==> src/rtl/param_function_generator.sv <==
// param_function_generator
// DDS-style function generator: a phase accumulator feeds a waveform shaper
// (saw up/down, triangle, square with duty threshold, optional noise) followed
// by a power-of-two attenuator and an output register for the board DAC path.
//
// Build option:
//   FG_NOISE_EN - when defined, mode 4 outputs the top bits of a 16-bit
//                 Fibonacci LFSR (taps 16,14,13,11). When undefined, mode 4
//                 outputs 0 and no LFSR is built.
//
// Frequency load handshake (single rule for the whole block):
//   ld_freq is a one-cycle strobe with no back-pressure. On any edge where
//   ld_freq = 1 (enabled or not), freq_in is captured into a pending register
//   and freq_pending rises. The pending word moves into the active frequency
//   register only on an enabled edge that carries out of the accumulator
//   (phase wrap), or on the next enabled edge if the active frequency is 0
//   (a wrap could never occur). A strobe on the same edge as an apply refills
//   pending and keeps freq_pending high; back-to-back strobes before a wrap
//   overwrite pending, so only the newest word is applied.

module param_function_generator #(
    parameter int                 DATA_W     = 8,
    parameter int                 PHASE_W    = 16,
    parameter logic [PHASE_W-1:0] RESET_FREQ = '0
) (
    input  logic               clk,
    input  logic               rst,
    input  logic               en,
    input  logic [PHASE_W-1:0] freq_in,
    input  logic               ld_freq,
    input  logic [2:0]         mode,
    input  logic [DATA_W-1:0]  duty,
    input  logic [1:0]         amp_sel,
    output logic [DATA_W-1:0]  wave_out,
    output logic               wrap_out,
    output logic               freq_pending
);

    // Waveform select encodings.
    localparam logic [2:0] MODE_SAW_UP   = 3'd0;
    localparam logic [2:0] MODE_SAW_DOWN = 3'd1;
    localparam logic [2:0] MODE_TRIANGLE = 3'd2;
    localparam logic [2:0] MODE_SQUARE   = 3'd3;
    localparam logic [2:0] MODE_NOISE    = 3'd4;

    localparam logic [DATA_W-1:0] ALL_ONES = '1;

    // Accumulator and frequency registers.
    logic [PHASE_W-1:0] phase;
    logic [PHASE_W-1:0] freq_reg;
    logic [PHASE_W-1:0] pending;
    logic [PHASE_W:0]   sum;
    logic               carry;
    logic               apply;

    // Shaper signals.
    logic [DATA_W-1:0]  p;
    logic [DATA_W-1:0]  p_dbl;
    logic [DATA_W-1:0]  shape;
    logic [DATA_W-1:0]  noise_sample;

    // Next accumulator value with the carry kept as an extra bit.
    assign sum   = {1'b0, phase} + {1'b0, freq_reg};
    assign carry = sum[PHASE_W];

    // A pending word is applied at a wrap, or straight away when the active
    // frequency is zero and the accumulator would otherwise never wrap.
    assign apply = en && freq_pending && (carry || (freq_reg == '0));

    // Top DATA_W bits of the phase drive the shaper; the doubled value is the
    // triangle ramp (its top bit is dropped, so the peak is all-ones minus 1).
    assign p     = phase[PHASE_W-1 -: DATA_W];
    assign p_dbl = {p[DATA_W-2:0], 1'b0};

`ifdef FG_NOISE_EN
    logic [15:0] lfsr;
    logic        lfsr_fb;

    // Fibonacci feedback for x^16 + x^14 + x^13 + x^11 + 1.
    assign lfsr_fb = lfsr[15] ^ lfsr[13] ^ lfsr[12] ^ lfsr[10];

    // LFSR advances on every enabled edge; the non-zero seed keeps it out of
    // the lock-up state.
    always_ff @(posedge clk or posedge rst) begin
        if (rst) begin
            lfsr <= 16'hACE1;
        end else if (en) begin
            lfsr <= {lfsr[14:0], lfsr_fb};
        end
    end

    assign noise_sample = lfsr[15 -: DATA_W];
`else
    assign noise_sample = '0;
`endif

    // Waveform shaper working on the pre-increment phase.
    always_comb begin
        shape = '0;
        case (mode)
            MODE_SAW_UP:   shape = p;
            MODE_SAW_DOWN: shape = ~p;
            MODE_TRIANGLE: shape = phase[PHASE_W-1] ? ~p_dbl : p_dbl;
            MODE_SQUARE:   shape = (p < duty) ? ALL_ONES : '0;
            MODE_NOISE:    shape = noise_sample;
            default:       shape = '0;
        endcase
    end

    // Phase accumulator, output sample register and wrap pulse.
    always_ff @(posedge clk or posedge rst) begin
        if (rst) begin
            phase    <= '0;
            wave_out <= '0;
            wrap_out <= 1'b0;
        end else if (en) begin
            phase    <= sum[PHASE_W-1:0];
            wave_out <= shape >> amp_sel;
            wrap_out <= carry;
        end else begin
            wrap_out <= 1'b0;
        end
    end

    // Frequency load handshake: capture on strobe, apply at wrap.
    always_ff @(posedge clk or posedge rst) begin
        if (rst) begin
            freq_reg     <= RESET_FREQ;
            pending      <= '0;
            freq_pending <= 1'b0;
        end else begin
            if (apply) begin
                freq_reg <= pending;
            end
            if (ld_freq) begin
                pending      <= freq_in;
                freq_pending <= 1'b1;
            end else if (apply) begin
                freq_pending <= 1'b0;
            end
        end
    end

endmodule

==> config.mk <==
export PLATFORM = asap7
export DESIGN_NAME = param_function_generator
export DESIGN_NICKNAME = d
export VERILOG_FILES = /design/src/rtl/param_function_generator.sv
export SDC_FILE = /design/constraint.sdc
export NUM_CORES = 1
export LEC_CHECK = 0
export BUFFER_PORTS_ARGS = -buffer_cell BUFx4_ASAP7_75t_R
export CAP_MARGIN = 20
export CORE_MARGIN = 1.5
export CORE_UTILIZATION = 45
export CORNER = TC
export CTS_CLUSTER_SIZE = 8
export DETAILED_ROUTE_END_ITERATION = 16
export GPL_TIMING_DRIVEN = 0
export RECOVER_POWER = 25
export SYNTH_ARGS = -nofsm -noshare
export SYNTH_HDL_FRONTEND = slang
export SYNTH_SLANG_ARGS = --single-unit
==> constraint.sdc <==
# times in ps, capacitances in fF
create_clock -name clk -period 540 [get_ports clk]
set_clock_uncertainty 5 [all_clocks]
set_input_delay 27 -clock clk [delete_from_list [all_inputs] [get_ports clk]]
set_output_delay 27 -clock clk [all_outputs]
set_load 3 [all_outputs]
==> asap7_excerpts/config.mk <==
# From asap7/config.mk (excerpt)
# The design's config.mk overrides what is set with ?=.
export DONT_USE_CELLS          = *x1p*_ASAP7* *xp*_ASAP7*
export DONT_USE_CELLS          += SDF* ICG*
export MIN_ROUTING_LAYER       ?= M2
export MIN_CLK_ROUTING_LAYER   ?= M4
export MAX_ROUTING_LAYER       ?= M7
==> asap7_excerpts/tech.lef <==
# From asap7/lef/asap7_tech_1x_201209.lef (excerpt)
LAYER M1
  TYPE ROUTING ;
  DIRECTION VERTICAL ;
  PITCH 0.036 ;
  WIDTH 0.018 ;
END M1
LAYER M2
  TYPE ROUTING ;
  DIRECTION HORIZONTAL ;
  WIDTH 0.018 ;
  PITCH 0.045 0.036 ;
END M2
LAYER M3
  TYPE ROUTING ;
  DIRECTION VERTICAL ;
  PITCH 0.036 ;
  WIDTH 0.018 ;
END M3
LAYER M4
  TYPE ROUTING ;
  DIRECTION HORIZONTAL ;
  PITCH 0.048 ;
  WIDTH 0.024 ;
END M4
LAYER M5
  TYPE ROUTING ;
  DIRECTION VERTICAL ;
  PITCH 0.048 ;
  WIDTH 0.024 ;
END M5
LAYER M6
  TYPE ROUTING ;
  DIRECTION HORIZONTAL ;
  PITCH 0.064 ;
  WIDTH 0.032 ;
END M6
LAYER M7
  TYPE ROUTING ;
  DIRECTION VERTICAL ;
  PITCH 0.064 ;
  WIDTH 0.032 ;
  TYPE ROUTING ;
  DIRECTION VERTICAL ;
END M7
# From asap7/lef/asap7sc7p5t_28_R_1x_220121a.lef (excerpt)
SITE asap7sc7p5t
  CLASS CORE ;
  SIZE 0.054 BY 0.270 ;
END asap7sc7p5t
==> asap7_excerpts/setRC.tcl <==
# From asap7/setRC.tcl (excerpt)
# Resistance in kohm and capacitance in fF, per um of wire. Final timing uses extracted values instead.
set_layer_rc -layer M2 -resistance 4.62311E-02 -capacitance 1.84542E-01
set_layer_rc -layer M3 -resistance 3.63251E-02 -capacitance 1.53955E-01
set_layer_rc -layer M4 -resistance 2.03083E-02 -capacitance 1.89434E-01
set_layer_rc -layer M5 -resistance 1.93005E-02 -capacitance 1.71593E-01
set_layer_rc -layer M6 -resistance 1.18619E-02 -capacitance 1.76146E-01
set_layer_rc -layer M7 -resistance 1.25311E-02 -capacitance 1.47030E-01
set_wire_rc -signal -resistance 3.23151E-02 -capacitance 1.73323E-01
set_wire_rc -clock -resistance 5.13971E-02 -capacitance 1.44549E-01
==> asap7_excerpts/cells.lib <==
/* An excerpt, not the whole library; the values are those that the flow read. It holds, for a
   selection of cell families, the type with the most total area after synthesis (run 1). It also
   covers part of the worst setup path after synthesis (run 1). Delay tables are given for some arcs
   of that path, cut to the rows and columns near its slews and loads. Where several tables fit an
   arc's edges, the slowest sets its delay; tables that set no delay on this path are left out.
   Further tables are examples, with their first few index points only. All files have the units and
   conditions of the first. Other cells, attributes and tables are omitted. */
/* asap7/lib/NLDM/asap7sc7p5t_AO_RVT_TT_nldm_211120.lib.gz */
library (asap7sc7p5t_AO_RVT_TT_nldm_211120) {
  delay_model : table_lookup;
  capacitive_load_unit (1,ff);
  leakage_power_unit : "1pW";
  time_unit : "1ps";
  voltage_unit : "1V";
  nom_temperature : 25;
  nom_voltage : 0.7;
  operating_conditions (PVT_0P7V_25C) {
    process : 1;
    temperature : 25;
    voltage : 0.7;
  }
  lu_table_template (delay_template_7x7_x1) {
    variable_1 : input_net_transition;
    variable_2 : total_output_net_capacitance;
  }
  cell (AOI21x1_ASAP7_75t_R) {
    area : 0.11664;
    pin (Y) {
      direction : output;
      function : "(!A1 * !B) + (!A2 * !B)";
      max_capacitance : 23.04;
      timing () {
        related_pin : "A2";
        timing_sense : negative_unate;
        timing_type : combinational;
        cell_rise (delay_template_7x7_x1) {
          index_1 ("10, 20");
          index_2 ("0.36, 0.72");
          values ( \
            "10.205, 11.6247", \
            "12.4691, 14.1163" \
          );
        }
      }
    }
    pin (A1) {
      direction : input;
      capacitance : 1.11252;
    }
    pin (A2) {
      direction : input;
      capacitance : 0.963289;
    }
    pin (B) {
      direction : input;
      capacitance : 1.13437;
    }
  }
}
/* asap7/lib/NLDM/asap7sc7p5t_INVBUF_RVT_TT_nldm_220122.lib.gz */
library (asap7sc7p5t_INVBUF_RVT_TT_nldm_211120) {
  lu_table_template (delay_template_7x7_x1) {
    variable_1 : input_net_transition;
    variable_2 : total_output_net_capacitance;
  }
  cell (BUFx6f_ASAP7_75t_R) {
    area : 0.1458;
    pin (Y) {
      direction : output;
      function : "A";
      max_capacitance : 184.32;
      timing () {
        related_pin : "A";
        timing_sense : positive_unate;
        timing_type : combinational;
        cell_rise (delay_template_7x7_x1) {
          index_1 ("5, 10, 20, 40");
          index_2 ("2.88, 5.76, 11.52, 23.04");
          values ( \
            "14.6889, 17.1104, 21.3629, 29.3102", \
            "16.4199, 18.8364, 23.095, 31.0416", \
            "19.7255, 22.1322, 26.3731, 34.3126", \
            "24.7103, 27.1907, 31.4782, 39.4574" \
          );
        }
      }
    }
    pin (A) {
      direction : input;
      capacitance : 1.20287;
    }
  }
}
/* asap7/lib/NLDM/asap7sc7p5t_OA_RVT_TT_nldm_211120.lib.gz */
library (asap7sc7p5t_OA_RVT_TT_nldm_211120) {
  lu_table_template (delay_template_7x7_x1) {
    variable_1 : input_net_transition;
    variable_2 : total_output_net_capacitance;
  }
  cell (OAI21x1_ASAP7_75t_R) {
    area : 0.11664;
    pin (Y) {
      direction : output;
      function : "(!A1 * !A2) + (!B)";
      max_capacitance : 46.08;
      timing () {
        related_pin : "A1";
        timing_sense : negative_unate;
        timing_type : combinational;
        cell_rise (delay_template_7x7_x1) {
          index_1 ("10, 20, 40");
          index_2 ("1.44, 2.88, 5.76, 11.52");
          values ( \
            "14.727, 20.4185, 31.5702, 53.9106", \
            "18.023, 23.7343, 34.8714, 57.1136", \
            "23.4895, 30.292, 41.7025, 63.7443" \
          );
        }
      }
    }
    pin (A1) {
      direction : input;
      capacitance : 1.1124;
    }
    pin (A2) {
      direction : input;
      capacitance : 0.952497;
    }
    pin (B) {
      direction : input;
      capacitance : 1.25069;
    }
  }
}
/* asap7/lib/NLDM/asap7sc7p5t_SEQ_RVT_TT_nldm_220123.lib */
library (asap7sc7p5t_SEQ_RVT_TT_nldm_220123) {
  power_lut_template (passive_power_template_7x1) {
    variable_1 : input_transition_time;
  }
  cell (DFFASRHQNx1_ASAP7_75t_R) {
    area : 0.37908;
    leakage_power () {
      value : 288.555;
    }
    pin (QN) {
      direction : output;
      function : "IQN";
      max_capacitance : 46.08;
    }
    pin (CLK) {
      direction : input;
      capacitance : 0.462899;
      internal_power () {
        when : "(!D * !RESETN * !SETN * !QN)";
        rise_power (passive_power_template_7x1) {
          index_1 ("5, 10");
          values ( \
            "0.267014, 0.264108" \
          );
        }
      }
    }
    pin (D) {
      direction : input;
      capacitance : 0.561679;
    }
    pin (RESETN) {
      direction : input;
      capacitance : 0.73979;
    }
    pin (SETN) {
      direction : input;
      capacitance : 1.07945;
    }
    ff (IQN,IQNN) {
      clear : "!SETN";
      clocked_on : "CLK";
      next_state : "!D";
      preset : "!RESETN";
    }
  }
}
/* asap7/lib/NLDM/asap7sc7p5t_SIMPLE_RVT_TT_nldm_211120.lib.gz */
library (asap7sc7p5t_SIMPLE_RVT_TT_nldm_211120) {
  lu_table_template (delay_template_7x7_x1) {
    variable_1 : input_net_transition;
    variable_2 : total_output_net_capacitance;
  }
  power_lut_template (power_template_7x7_x1) {
    variable_1 : input_transition_time;
    variable_2 : total_output_net_capacitance;
  }
  cell (FAx1_ASAP7_75t_R) {
    area : 0.20412;
    pin (CON) {
      direction : output;
      function : "(!A * !B) + (!A * !CI) + (!B * !CI)";
      max_capacitance : 46.08;
      timing () {
        related_pin : "B";
        timing_sense : negative_unate;
        timing_type : combinational;
        when : "(A * !CI)";
        cell_fall (delay_template_7x7_x1) {
          index_1 ("20, 40");
          index_2 ("1.44, 2.88, 5.76");
          values ( \
            "24.7767, 33.1976, 49.7263", \
            "31.0518, 39.6323, 56.3047" \
          );
        }
      }
    }
    pin (SN) {
      direction : output;
      function : "(A * B * !CI) + (A * !B * CI) + (!A * B * CI) + (!A * !B * !CI)";
      max_capacitance : 46.08;
    }
    pin (A) {
      direction : input;
      capacitance : 1.82696;
    }
    pin (B) {
      direction : input;
      capacitance : 1.99671;
    }
    pin (CI) {
      direction : input;
      capacitance : 1.49446;
    }
  }
  cell (NAND2x1_ASAP7_75t_R) {
    area : 0.08748;
    leakage_power () {
      value : 91.2355;
    }
    pin (Y) {
      direction : output;
      function : "(!A) + (!B)";
      max_capacitance : 46.08;
    }
    pin (A) {
      direction : input;
      capacitance : 0.990183;
    }
    pin (B) {
      direction : input;
      capacitance : 0.990331;
    }
  }
  cell (NAND2x2_ASAP7_75t_R) {
    area : 0.1458;
    pin (Y) {
      direction : output;
      function : "(!A) + (!B)";
      max_capacitance : 92.16;
      timing () {
        related_pin : "A";
        timing_sense : negative_unate;
        timing_type : combinational;
        cell_fall (delay_template_7x7_x1) {
          index_1 ("10, 20, 40");
          index_2 ("5.76, 11.52, 23.04");
          values ( \
            "15.0795, 23.3684, 39.9211", \
            "17.5274, 25.8367, 42.3793", \
            "21.4643, 30.6183, 47.2899" \
          );
        }
      }
    }
    pin (A) {
      direction : input;
      capacitance : 1.92205;
    }
    pin (B) {
      direction : input;
      capacitance : 2.03952;
    }
  }
  cell (XNOR2x2_ASAP7_75t_R) {
    area : 0.16038;
    leakage_power () {
      value : 236.537;
    }
    pin (Y) {
      direction : output;
      function : "(A * B) + (!A * !B)";
      max_capacitance : 92.16;
      internal_power () {
        related_pin : "B";
        when : "!A";
        rise_power (power_template_7x7_x1) {
          index_1 ("5, 10");
          index_2 ("1.44, 2.88");
          values ( \
            "0.489691, 0.497529", \
            "0.485732, 0.493245" \
          );
        }
      }
    }
    pin (A) {
      direction : input;
      capacitance : 0.972655;
    }
    pin (B) {
      direction : input;
      capacitance : 0.940348;
    }
  }
}
; After elaboration in Yosys (flattened, before gate mapping)
; Cells that the tools add are included.
[op_classes]
addsub = 1
magnitude_cmp = 1
eq_ne = 3
shifts = 1
muxes = 6
bitwise = 2
reduce_logical = 6
[ops]
columns = op, n
row1 = one-hot mux 8 bit (4 select lines), 1
row2 = adder 16 x 16 -> 17 bit, 1
row3 = zero test 16 bit, 1
row4 = two-way mux 8 bit, 2
row5 = inverter 8 bit, 2
row6 = < comparator 8 bit, 1
row7 = right shift 8 x 2 -> 8 bit, 1
row8 = "equality test 3 x 2 -> 1 bit, second input constant", 2
row9 = "equality test 3 x 1 -> 1 bit, second input constant", 1
row10 = zero test 3 bit, 1
row11 = two-way mux 1 bit, 3
row12 = logical AND 1 bit, 2
row13 = nonzero test 2 bit, 1
row14 = logical OR 1 bit, 1
[totals]
ff_bits = 58
input_bits = 33
output_inout_bits = 10
wordCells = 26

; Logic depth before layout (Yosys ltp)
; Gate-level depths: netlist (run 1).
[depth]
ltp_word = 5
depth_mapped = 11
mapped_depth_nobuf = 9

; Least setup slack after synthesis (run 1)
; OpenSTA, ideal clock, no wires.
[synth_timing]
path_type = reg-to-reg
from = reg freq_reg[1]
to = reg freq_reg[0]
setup_ps = 26.6
t_arrival_ps = 353.6
required_ps = 508.4
setup_slack_ps = 154.8
path_stages_with_launch = 12
path_buffers = 2
period_less_slack_ps = 385.2
cell_sequence = DFFASRHQNx1 -> INVx1 -> FAx1 -> MAJx2 -> MAJx2 -> OA21x2 -> OAI21x1 -> AO21x1 -> BUFx6f -> NAND2x2 -> BUFx12f -> AOI21x1
[synth_via]
elab_chain_cells = 3
word_cells_on_any_way = 4
classes_between = add/sub (1) / reduce/logical (3)
[synth_lines]
columns = item, line_no
row1 = start: declaration, 50  ; logic [PHASE_W-1:0] freq_reg;
row2 = start signal: assignment, 133  ; freq_reg <= pending;
row3 = adder 16 x 16 -> 17 bit or zero test 16 bit (tied branches), "63, 68"
row4 = logical OR 1 bit *, 68  ; assign apply = en && freq_pending && (carry || (freq_reg == '0));
row5 = logical AND 1 bit *, 68
; Mark *: on every way between the ends. The rest lies on a longest branch, timed or not.
; A chain may end at the register's enable or synchronous reset.

; Worst setup path after layout (run 1)
; Same ends and word-level chain as after synthesis.

; The excerpt's cells in the synthesized netlist (run 1)
[synth_cell_usage]
columns = lib_cell, n, area_um2
row1 = DFFASRHQNx1, 58, 21.987
row2 = XNOR2x2, 27, 4.330
row3 = NAND2x1, 38, 3.324
row4 = AOI21x1, 24, 2.799
row5 = BUFx6f, 4, 0.583
row6 = OAI21x1, 5, 0.583
row7 = FAx1, 1, 0.204
row8 = NAND2x2, 1, 0.146
row9 = other types (32), 274, 27.862
row10 = all cells, 432, 61.819

; Worst setup path after synthesis (run 1), arc by arc
; OpenSTA, ideal clock, no wires.
[synth_path_start]
path_type = reg-to-reg
launch_clock_arrival_ps = 0.0
[synth_arcs]
columns = lib_cell, pins, edge_in_out, input_slew_ps, fanout, output_load_fF, arc_delay_ps, t_out_ps
row1 = DFFASRHQNx1, CLK to QN, rise to fall, 0.0, 5, 4.38, 72.5, 72.5
row2 = INVx1, A to Y, fall to rise, 47.7, 1, 2.00, 25.3, 97.7
row3 = FAx1, B to CON, rise to fall, 29.4, 2, 1.92, 30.6, 128.3
row4 = MAJx2, C to Y, fall to fall, 39.1, 1, 0.96, 35.4, 163.7
row5 = MAJx2, C to Y, fall to fall, 11.4, 2, 1.52, 29.3, 193.0
row6 = OA21x2, A1 to Y, fall to fall, 13.1, 2, 2.06, 27.4, 220.5
row7 = OAI21x1, A1 to Y, fall to rise, 13.4, 6, 4.61, 28.2, 248.7
row8 = AO21x1, A1 to Y, rise to rise, 46.9, 1, 1.20, 26.2, 274.9
row9 = BUFx6f, A to Y, rise to rise, 15.8, 9, 6.99, 21.7, 296.6
row10 = NAND2x2, A to Y, rise to fall, 14.6, 7, 8.12, 19.6, 316.2
row11 = BUFx12f, A to Y, fall to fall, 29.4, 10, 9.62, 26.0, 342.2
row12 = AOI21x1, A2 to Y, fall to rise, 11.6, 1, 0.56, 11.4, 353.6
[synth_capture]
t_arrival_ps = 353.6
required_ps = 508.4
setup_slack_ps = 154.8

==> impl_metrics.yaml, run 1 <==
run_status:
  outcome: "complete, no violations"
timing:
  maxSlewViolCount: 0
  setup_viol: 0
  post-route-period-util_pct: 77.3
  fin_crit_ps: 418
  whs_ps: 4.08
  rsz0062_at_grt: "false"
  slew_headroom_pct: 21.5
  fmax_ghz: 2.40
  tightestPinTransition_ps: 251
  fin_ws_ps: 122
  setup_tns_ps: 0
  hold_viol_final: 0
power:
  p_leak_uw: 0.0528
  p_per_area_nw_per_um2: 13500
  vdd_drop_max_mv: 3.42
  power_uw: 997
logic_synthesis:
  yosysWarningCount: 1
  synth_cell_types: 40
  synth-main-ff-cell: "DFFASRHQNx1"
  synthTopCellsByArea: "DFFASRHQNx1 36%, XNOR2x2 7.0%, XOR2x2 5.7%"
  yosysSeqAreaShare_pct: 35.6
  synth_common_cells: "58 x DFFASRHQNx1, 38 x NAND2x1, 30 x AND2x2, 30 x OA21x2, 29 x AND3x1"
  synth-simple-area-share_pct: 21.7
  netlist_area_um2: 61.8
  synth.top_cell.area_share_pct: 35.6
  synth_comb_area_leader: "simple AND/OR/NAND/NOR gates"
  synth-seq-cells: 58
  syn_inst: 432
  synth_compound_area_share_pct: 19.9
  synth-adder-area-share_pct: 3.09
  synthXorXnorAreaFrac_pct: 13.0
  synth_top_cell_by_area: "DFFASRHQNx1"
  synth_async_sr_flop_share_pct: 100
  synth_most_common_cell: "DFFASRHQNx1"
  synth.avg_cell_area_um2: 0.143
route:
  wl_per_cell_um: 1.82
  wirelength_um: 1180
  postRouteAntennaNets: 0
  vias_per_cell: 6.61
  vias: 4288
  drcViolationCount: 0
  dr.pass1.iters: 4
  drt_iter0_drc: 110
clock_tree:
  cts_buffer_depth: 2
  cts.clk_slew.worst_paths_ps: 22
  cts-resized-gates: 0
  clock_latency_ps: 62
  root_buffer: "BUFx4"
  cts-buffers-inserted: 9
  h-tree-depth: 3
  cts_tree: "built"
  clock-sinks: 58
critical_path:
  critPathSlowestCell: "DFFASRHQNx1"
  critical_path.max_stage_delay_ps: 84
  critPathKind: "reg -> reg"
  required_ps: 579
  arrival_ps: 456
  cp-start-kind: "flop"
  r2r_start: "freq_reg[1]"
  crit_top_cell: "MAJx2"
  path_max_fanout: 10
  end_kind: "flop"
  critPathBufInv: 3
  worstSetupStartpoint: "freq_reg[1]"
  crit_chain: "INVx1, FAx1, MAJx2, MAJx2, OA21x2, OAI21x1, AO21x1, BUFx6f, NAND2x2, BUFx12f, AOI21x1"
  crit_family: "compound AO/OA/AOI/OAI gates"
cells_and_area:
  areaGrowthSynthToFinish_pct: 19.8
  fin_nets: 594
  diodes: 0
  drive_above_1_share_pct: 45.3
  fill_cells: 739
placed_design:
  port-buffer-count: 39
  routabilityCongestion: 0.522
  dp_hpwl_um: 908
  pre_cts_ws_ps: 119
worst_hold_path:
  hp-start: "freq_in[14]"
  hold_path.class: "in -> reg"
global_route:
  globalRouteOverflowTotal: 0
  grt_max_degree: 31
  grt_pass1_wl_um: 1900
  grt_use_total_pct: 6.87
  grt_pass1_vias: 4001
floorplan:
  dieArea_um2: 217
  chipWidth_um: 14.7
  die_y_um: 14.7
  floorplan.rows: 42
  io_pins: 43
  start_util_pct: 46.7
  core-area_um2: 132
run:
  drv_cap: 0
-- layout make-up --
type                       count  area (um2)  area share [%]
multi-input combinational    314        35.6            48.1
sequential                    58        22.0            29.7
timing repair buffer          60        5.51            7.44
buffer                        32        3.00            4.05
tie                           58        2.54            3.42
tap                           84        2.45            3.31
clock buffer                  13        1.57            2.13
inverter                      27        1.18            1.59
clock inverter                 3       0.233           0.315
-- where the power goes --
part / total, uW / internal, uW / switching [uW]
registers: 224 / 186 / 38.4
clock network: 106 / 55.5 / 50.1
logic: 667 / 364 / 303
-- worst register-to-register path, stage by stage, from the launching register on --
cell         delay (ps)
DFFASRHQNx1          84
INVx1                28
FAx1                 34
MAJx2                37
MAJx2                30
OA21x2               28
OAI21x1              34
AO21x1               31
BUFx6f               23
NAND2x2              22
BUFx12f              28
AOI21x1              14
-- per-stage QoR --
step           utilization, %  cells  instance area, um2
6_report                 56.0    649                74.1
5_1_grt                  56.0    649                74.1
3_3_place_gp             53.5    612                70.7
4_1_cts                  56.0    646                74.1
2_1_floorplan               -    489                64.3
3_5_place_dp             53.7    613                71.1
-- metal layers --
metal | global-route usage, % | routed length, um
M2 | 16.3 | 501
M3 | 13.1 | 565
M4 | 1.84 | 68
M5 | 2.49 | 46
M6 | 0 | 0
M7 | 0 | 0
-- final timing paths --
path	to	slack, ps	cells past startpoint
min in group asynchronous	pending[9]	45	3
setup / recovery	freq_reg[0]	122	11
hold / removal	pending[14]	4	3
hold reg to reg	freq_pending	63	2
max in group asynchronous	wave_out[0]	327	4
setup reg to reg	freq_reg[0]	122	11
-- cells by family after synthesis --
logic type,count (synthesis)
compound gates,104
buf+inv,59
xor+xnor,50
simple gates,146
fa+ha+maj,14
flops,58
other cells,1
-- repair_timing --
action | CTS | global route
hold buffers | 17 | 3
setup buffers | 0 | 0
hold endpoints to repair | 44 | 3
-- cells in the final DEF, fill, tap and decap left out, drive strengths merged, types with 6 or more instances in the layout --
master       n
AO21        17
MAJ         13
AND2        31
AND3        29
TIEHI       58
DFFASRHQN   58
XNOR2       28
AND4        12
NOR2         9
OR2         13
OA21        30
AOI21       24
OR3          6
BUF        105
OAI22        6
NAND2       39
INV         30
XOR2        22
Note: power is estimated with default switching activity, not from simulation.
==> run 2: changes to the inputs <==
--- a/config.mk
+++ b/config.mk
@@ -13,6 +13,7 @@
 export CTS_CLUSTER_SIZE = 8
 export DETAILED_ROUTE_END_ITERATION = 16
 export GPL_TIMING_DRIVEN = 0
+export PLACE_DENSITY = 0.67
 export RECOVER_POWER = 25
 export SYNTH_ARGS = -nofsm -noshare
 export SYNTH_HDL_FRONTEND = slang
==> constraint.sdc (replaced) <==
# times in ps, capacitances in fF
create_clock -name clk -period 370 [get_ports clk]
set_clock_uncertainty 5 [all_clocks]
set_input_delay 18.5 -clock clk [delete_from_list [all_inputs] [get_ports clk]]
set_output_delay 18.5 -clock clk [all_outputs]
set_load 3 [all_outputs]
==> run 2 against run 1 <==
Compared with the run above: clock power is 28% higher; sequential power is 44% higher; non-clock buffer count up 30; largest cell class unchanged; setup slack got worse by 110 ps; register-to-register slack lost 110 ps; combinational power grew 53%; via count decreased by 0.37%; sequential cell count unchanged; final cell count up 4.6%.
==> impl_metrics.yaml, run 2 (synthesized netlist as in run 1, its figures left out) <==
run_status:
  outcome: "complete, no violations"
cells_and_area:
  fin_nets: 624
  fin_area_um2: 76.3
  areaGrowthSynthToFinish_pct: 23.3
  fin_cells: 679
  drive_above_1_share_pct: 48.2
  final_cell_mix: "58 x DFFASRHQNx1, 58 x TIEHIx1, 54 x BUFx2"
  diodes: 0
clock_tree:
  clock-sinks: 58
  cts_buffer_depth: 2
  cts-buffers-inserted: 9
  clock_latency_ps: 63
  root_buffer: "BUFx4"
  h-tree-depth: 3
  cts.clk_slew.worst_paths_ps: 23
  cts_tree: "built"
route:
  vias_per_cell: 6.29
  wl_m4_um: 67
  wl_m2_um: 457
  postRouteAntennaNets: 0
  wl_per_cell_um: 1.67
  drt_iter0_drc: 72
  vias: 4272
  route.m3.wl_um: 575
  dr.pass1.iters: 2
  wirelength_um: 1140
  drcViolationCount: 0
placed_design:
  post-place-cells: 613
  port-buffer-count: 39
  routabilityCongestion: 0.538
  placed_cell_area_um2: 71.1
  dp_hpwl_um: 874
power:
  vdd_drop_max_mv: 4.99
  p_per_area_nw_per_um2: 19400
  p_leak_uw: 0.0552
timing:
  tightestPinTransition_ps: 235
  fmax_ghz: 2.79
  whs_ps: 6.80
  hold_viol_final: 0
  slew_headroom_pct: 26.6
  fin_crit_ps: 359
  rsz0062_at_grt: "true"
  maxSlewViolCount: 0
  post-route-period-util_pct: 97.0
  setup_viol: 0
worst_hold_path:
  worstHoldEndpoint: "pending[13]"
  whs_path_depth: 4
  hp-start: "ld_freq"
  hold_path.class: "in -> reg"
floorplan:
  dieArea_um2: 217
  start_util_pct: 46.7
  io_pins: 43
  core-area_um2: 132
  chipWidth_um: 14.7
  floorplan.rows: 42
  die_y_um: 14.7
run:
  drv_cap: 0
critical_path:
  path_max_fanout: 5
  rr_worst_depth: 10
  critPathKind: "reg -> reg"
  reg2reg_to: "phase[12]"
  required_ps: 411
  r2r_slack_ps: 11
  r2r_start: "freq_reg[0]"
  end_kind: "flop"
  cp-start-kind: "flop"
  arrival_ps: 399
global_route:
  grt_max_degree: 33
  grt_use_total_pct: 6.73
  grt_pass1_wl_um: 1880
  globalRouteOverflowTotal: 0
  grt_pass1_vias: 4031
## run 2: cell types whose count changed in the layout (fill, tap and decap cells not counted), sizes merged
cell and change:
BUF +27, INV +3
## run 2: through the flow
stage / power, uW / worst slack, ps / util [%] / setup TNS [ps]
2_1_floorplan: 1200 / -10.4 / - / -77.7
6_report: 1480 / 11.2 / 57.6 / 0
3_5_place_dp: 1300 / -42.0 / 53.7 / -545
3_3_place_gp: 1290 / -40.2 / 53.5 / -504
4_1_cts: 1460 / 3.89 / 57.4 / 0
5_1_grt: 1540 / -2.01 / 57.6 / -3.27
## run 2: worst max-delay path by stage
stage	from	to	slack [ps]	cells after the start
final	freq_reg[0]	phase[12]	11	10
after global placement	freq_reg[1]	freq_reg[1]	-40	11
after floorplan	freq_reg[1]	freq_reg[0]	-10	11
after detailed placement	freq_reg[1]	freq_reg[15]	-42	11
after global routing	freq_reg[0]	freq_reg[5]	-2	11
after CTS	freq_reg[1]	freq_reg[5]	4	11
## run 2: area by class of cell
type | count | area, um2
timing repair buffer | 90 | 7.89
multi-input combinational | 314 | 35.6
inverter | 27 | 1.20
sequential | 58 | 22.0
tap | 84 | 2.45
buffer | 32 | 3.00
fill | 715 | 56.0
clock buffer | 10 | 1.09
clock inverter | 6 | 0.496
tie | 58 | 2.54
## run 2: repair_timing
item                       in CTS  in global routing
pin swaps                       2                  2
setup endpoints to repair      20                 12
hold endpoints to repair       45                  0
hold buffers                   37                  0
setup buffers                   6                  7
gates resized for setup         0                  1
gates cloned                    0                  0
## run 2: report_power, final
group	switching (uW)	internal, uW
Sequential	50.2	271
Combinational	456	563
Clock	76.3	59.9
Total	582	895
## run 2: layer usage
metal / part of all wire [%] / global-route usage [%]
M6: 0 / 0
M4: 5.9 / 1.94
M5: 3.3 / 2.22
M3: 51 / 14.0
M2: 40 / 14.6
M7: 0 / 0
## run 2: critical path, cell delays in order (launching register included)
cell	delay [ps]
DFFASRHQNx1	67
NOR2x1	19
FAx1	27
MAJx2	35
MAJx2	30
OA21x2	29
OAI21x1	18
BUFx3	27
NAND2x1	17
AO221x1	36
XNOR2x2	30
==> run 3: changes to the inputs <==
--- a/config.mk
+++ b/config.mk
@@ -7,13 +7,15 @@
 export LEC_CHECK = 0
 export BUFFER_PORTS_ARGS = -buffer_cell BUFx4_ASAP7_75t_R
 export CAP_MARGIN = 20
+export CELL_PAD_IN_SITES_DETAIL_PLACEMENT = 2
+export CELL_PAD_IN_SITES_GLOBAL_PLACEMENT = 2
 export CORE_MARGIN = 1.5
-export CORE_UTILIZATION = 45
+export CORE_UTILIZATION = 37
 export CORNER = TC
 export CTS_CLUSTER_SIZE = 8
 export DETAILED_ROUTE_END_ITERATION = 16
 export GPL_TIMING_DRIVEN = 0
-export PLACE_DENSITY = 0.67
+export PLACE_DENSITY_LB_ADDON = 0.1
 export RECOVER_POWER = 25
 export SYNTH_ARGS = -nofsm -noshare
 export SYNTH_HDL_FRONTEND = slang
==> run 3 against run 2 <==
Compared with the run above: register-to-register slack about the same; clock power rose by 9.6%; setup slack improved by 0.13 ps; die area rose by 17%; design area grew 1.8%; utilization is 10 points lower; power increased by 2.9%; routed wire length up 22%; via count rose by 2.3%; critical endpoint is now freq_reg[1]; largest power group unchanged.
==> impl_metrics.yaml, run 3 (synthesized netlist as in run 1, its figures left out) <==
global_route:
  grt_pass1_vias: 4495
  grt_pass1_wl_um: 2200
  grt_use_total_pct: 6.89
  globalRouteOverflowTotal: 0
  grt_max_degree: 26
placed_design:
  dp_hpwl_um: 1030
  port-buffer-count: 39
  routabilityCongestion: 0.523
route:
  wirelength_um: 1390
  dr.pass1.iters: 4
  drcViolationCount: 0
  vias_per_cell: 6.28
  postRouteAntennaNets: 0
  wl_m2_um: 530
  drt_iter0_drc: 85
  route.m3.wl_um: 764
  vias: 4371
  wl_m4_um: 69
  routed.top_layer: "M5"
  wl_per_cell_um: 2.00
clock_tree:
  cts_tree: "built"
  h-tree-depth: 3
  cts.clk_slew.worst_paths_ps: 20
  cts-buffers-inserted: 9
  clock-sinks: 58
  cts_buffer_depth: 2
  clock_latency_ps: 62
  root_buffer: "BUFx4"
timing:
  maxSlewViolCount: 0
  tightestPinTransition_ps: 117
  rsz0062_at_grt: "true"
  fmax_ghz: 2.79
  whs_ps: 8.27
  slew_headroom_pct: 63.3
  fin_crit_ps: 359
  setup_viol: 0
  post-route-period-util_pct: 96.9
  setup_tns_ps: 0
  hold_viol_final: 0
cells_and_area:
  fin_nets: 631
  final_cell_mix: "58 x BUFx2, 58 x DFFASRHQNx1, 58 x TIEHIx1"
  fill_cells: 1091
  regArea_um2: 22.0
  fin_util_pct: 47.4
  diodes: 0
  areaGrowthSynthToFinish_pct: 25.5
  multi_input_area_um2: 35.6
  drive_above_1_share_pct: 48.8
floorplan:
  chipWidth_um: 15.9
  floorplan.rows: 47
  die_y_um: 15.9
  start_util_pct: 37.7
  dieArea_um2: 254
  core-area_um2: 164
  io_pins: 43
power:
  vdd_drop_max_mv: 3.26
  power_uw: 1520
  p_per_area_nw_per_um2: 19600
  p_leak_uw: 0.0567
run_status:
  outcome: "complete, no violations"
critical_path:
  critPathKind: "reg -> reg"
  cp-start-kind: "flop"
  required_ps: 408
  arrival_ps: 397
  end_kind: "flop"
  path_max_fanout: 8
run:
  drv_cap: 0
worst_hold_path:
  hold_path.class: "in -> reg"
-- run 3: metal layers --
layer  global-route usage [%]  vias to the layer above
M1                          -                     1737
M4                       1.95                       27
M3                       15.6                      120
M6                          0                        0
M7                          0                        -
M2                       13.7                     2487
M5                       1.84                        0
-- run 3: path summary, 6_finish.rpt --
path                              start      endpoint  slack, ps  depth (start not counted)
max                         freq_reg[0]   freq_reg[1]         11                         11
min                             ld_freq   pending[13]          8                          4
max reg2reg                 freq_reg[0]   freq_reg[1]         11                         11
min reg2reg                freq_pending  freq_pending         63                          2
max in group asynchronous           rst   wave_out[1]        181                          7
min in group asynchronous           rst    pending[8]         24                          5
-- run 3: through the flow --
step           cell area, um2  instances  worst slack (ps)
6_report                 77.6        696              11.3
5_1_grt                  77.6        696             -3.31
4_1_cts                  76.7        683              2.66
3_5_place_dp             71.7        624             -45.7
3_3_place_gp             71.0        622             -43.2
2_1_floorplan            64.3        489             -10.4
-- run 3: final cells by class --
cell class                 count  share of cell area, %
sequential                    58                   28.3
timing repair buffer          97                   11.3
inverter                      27                   1.54
clock buffer                  15                   2.18
tap                           94                   3.53
multi-input combinational    314                   45.9
tie                           58                   3.27
clock inverter                 1                 0.0939
buffer                        32                   3.87
-- run 3: critical path, cell delays in order, from the launching register on --
cell and delay [ps]:
DFFASRHQNx1 66, NOR2x1 19, FAx1 27, MAJx2 35, MAJx2 30, OA21x2 28, OAI21x1 18, AO21x1 26
BUFx6f 23, NAND2x2 20, BUFx6f 27, AOI21x1 12
-- run 3: report_power, final --
| group | switching [uW] | internal, uW |
|---|---|---|
| clock | 67.1 | 81.6 |
| sequential | 51.0 | 272 |
| combinational | 469 | 579 |
-- run 3: what timing repair did --
action	CTS	global route
hold buffers	37	1
setup buffers	6	11
pin swaps	2	2
endpoints found under the hold margin	29	1
cloned	0	1
gates resized for setup	0	3
endpoints found under the setup margin	20	12
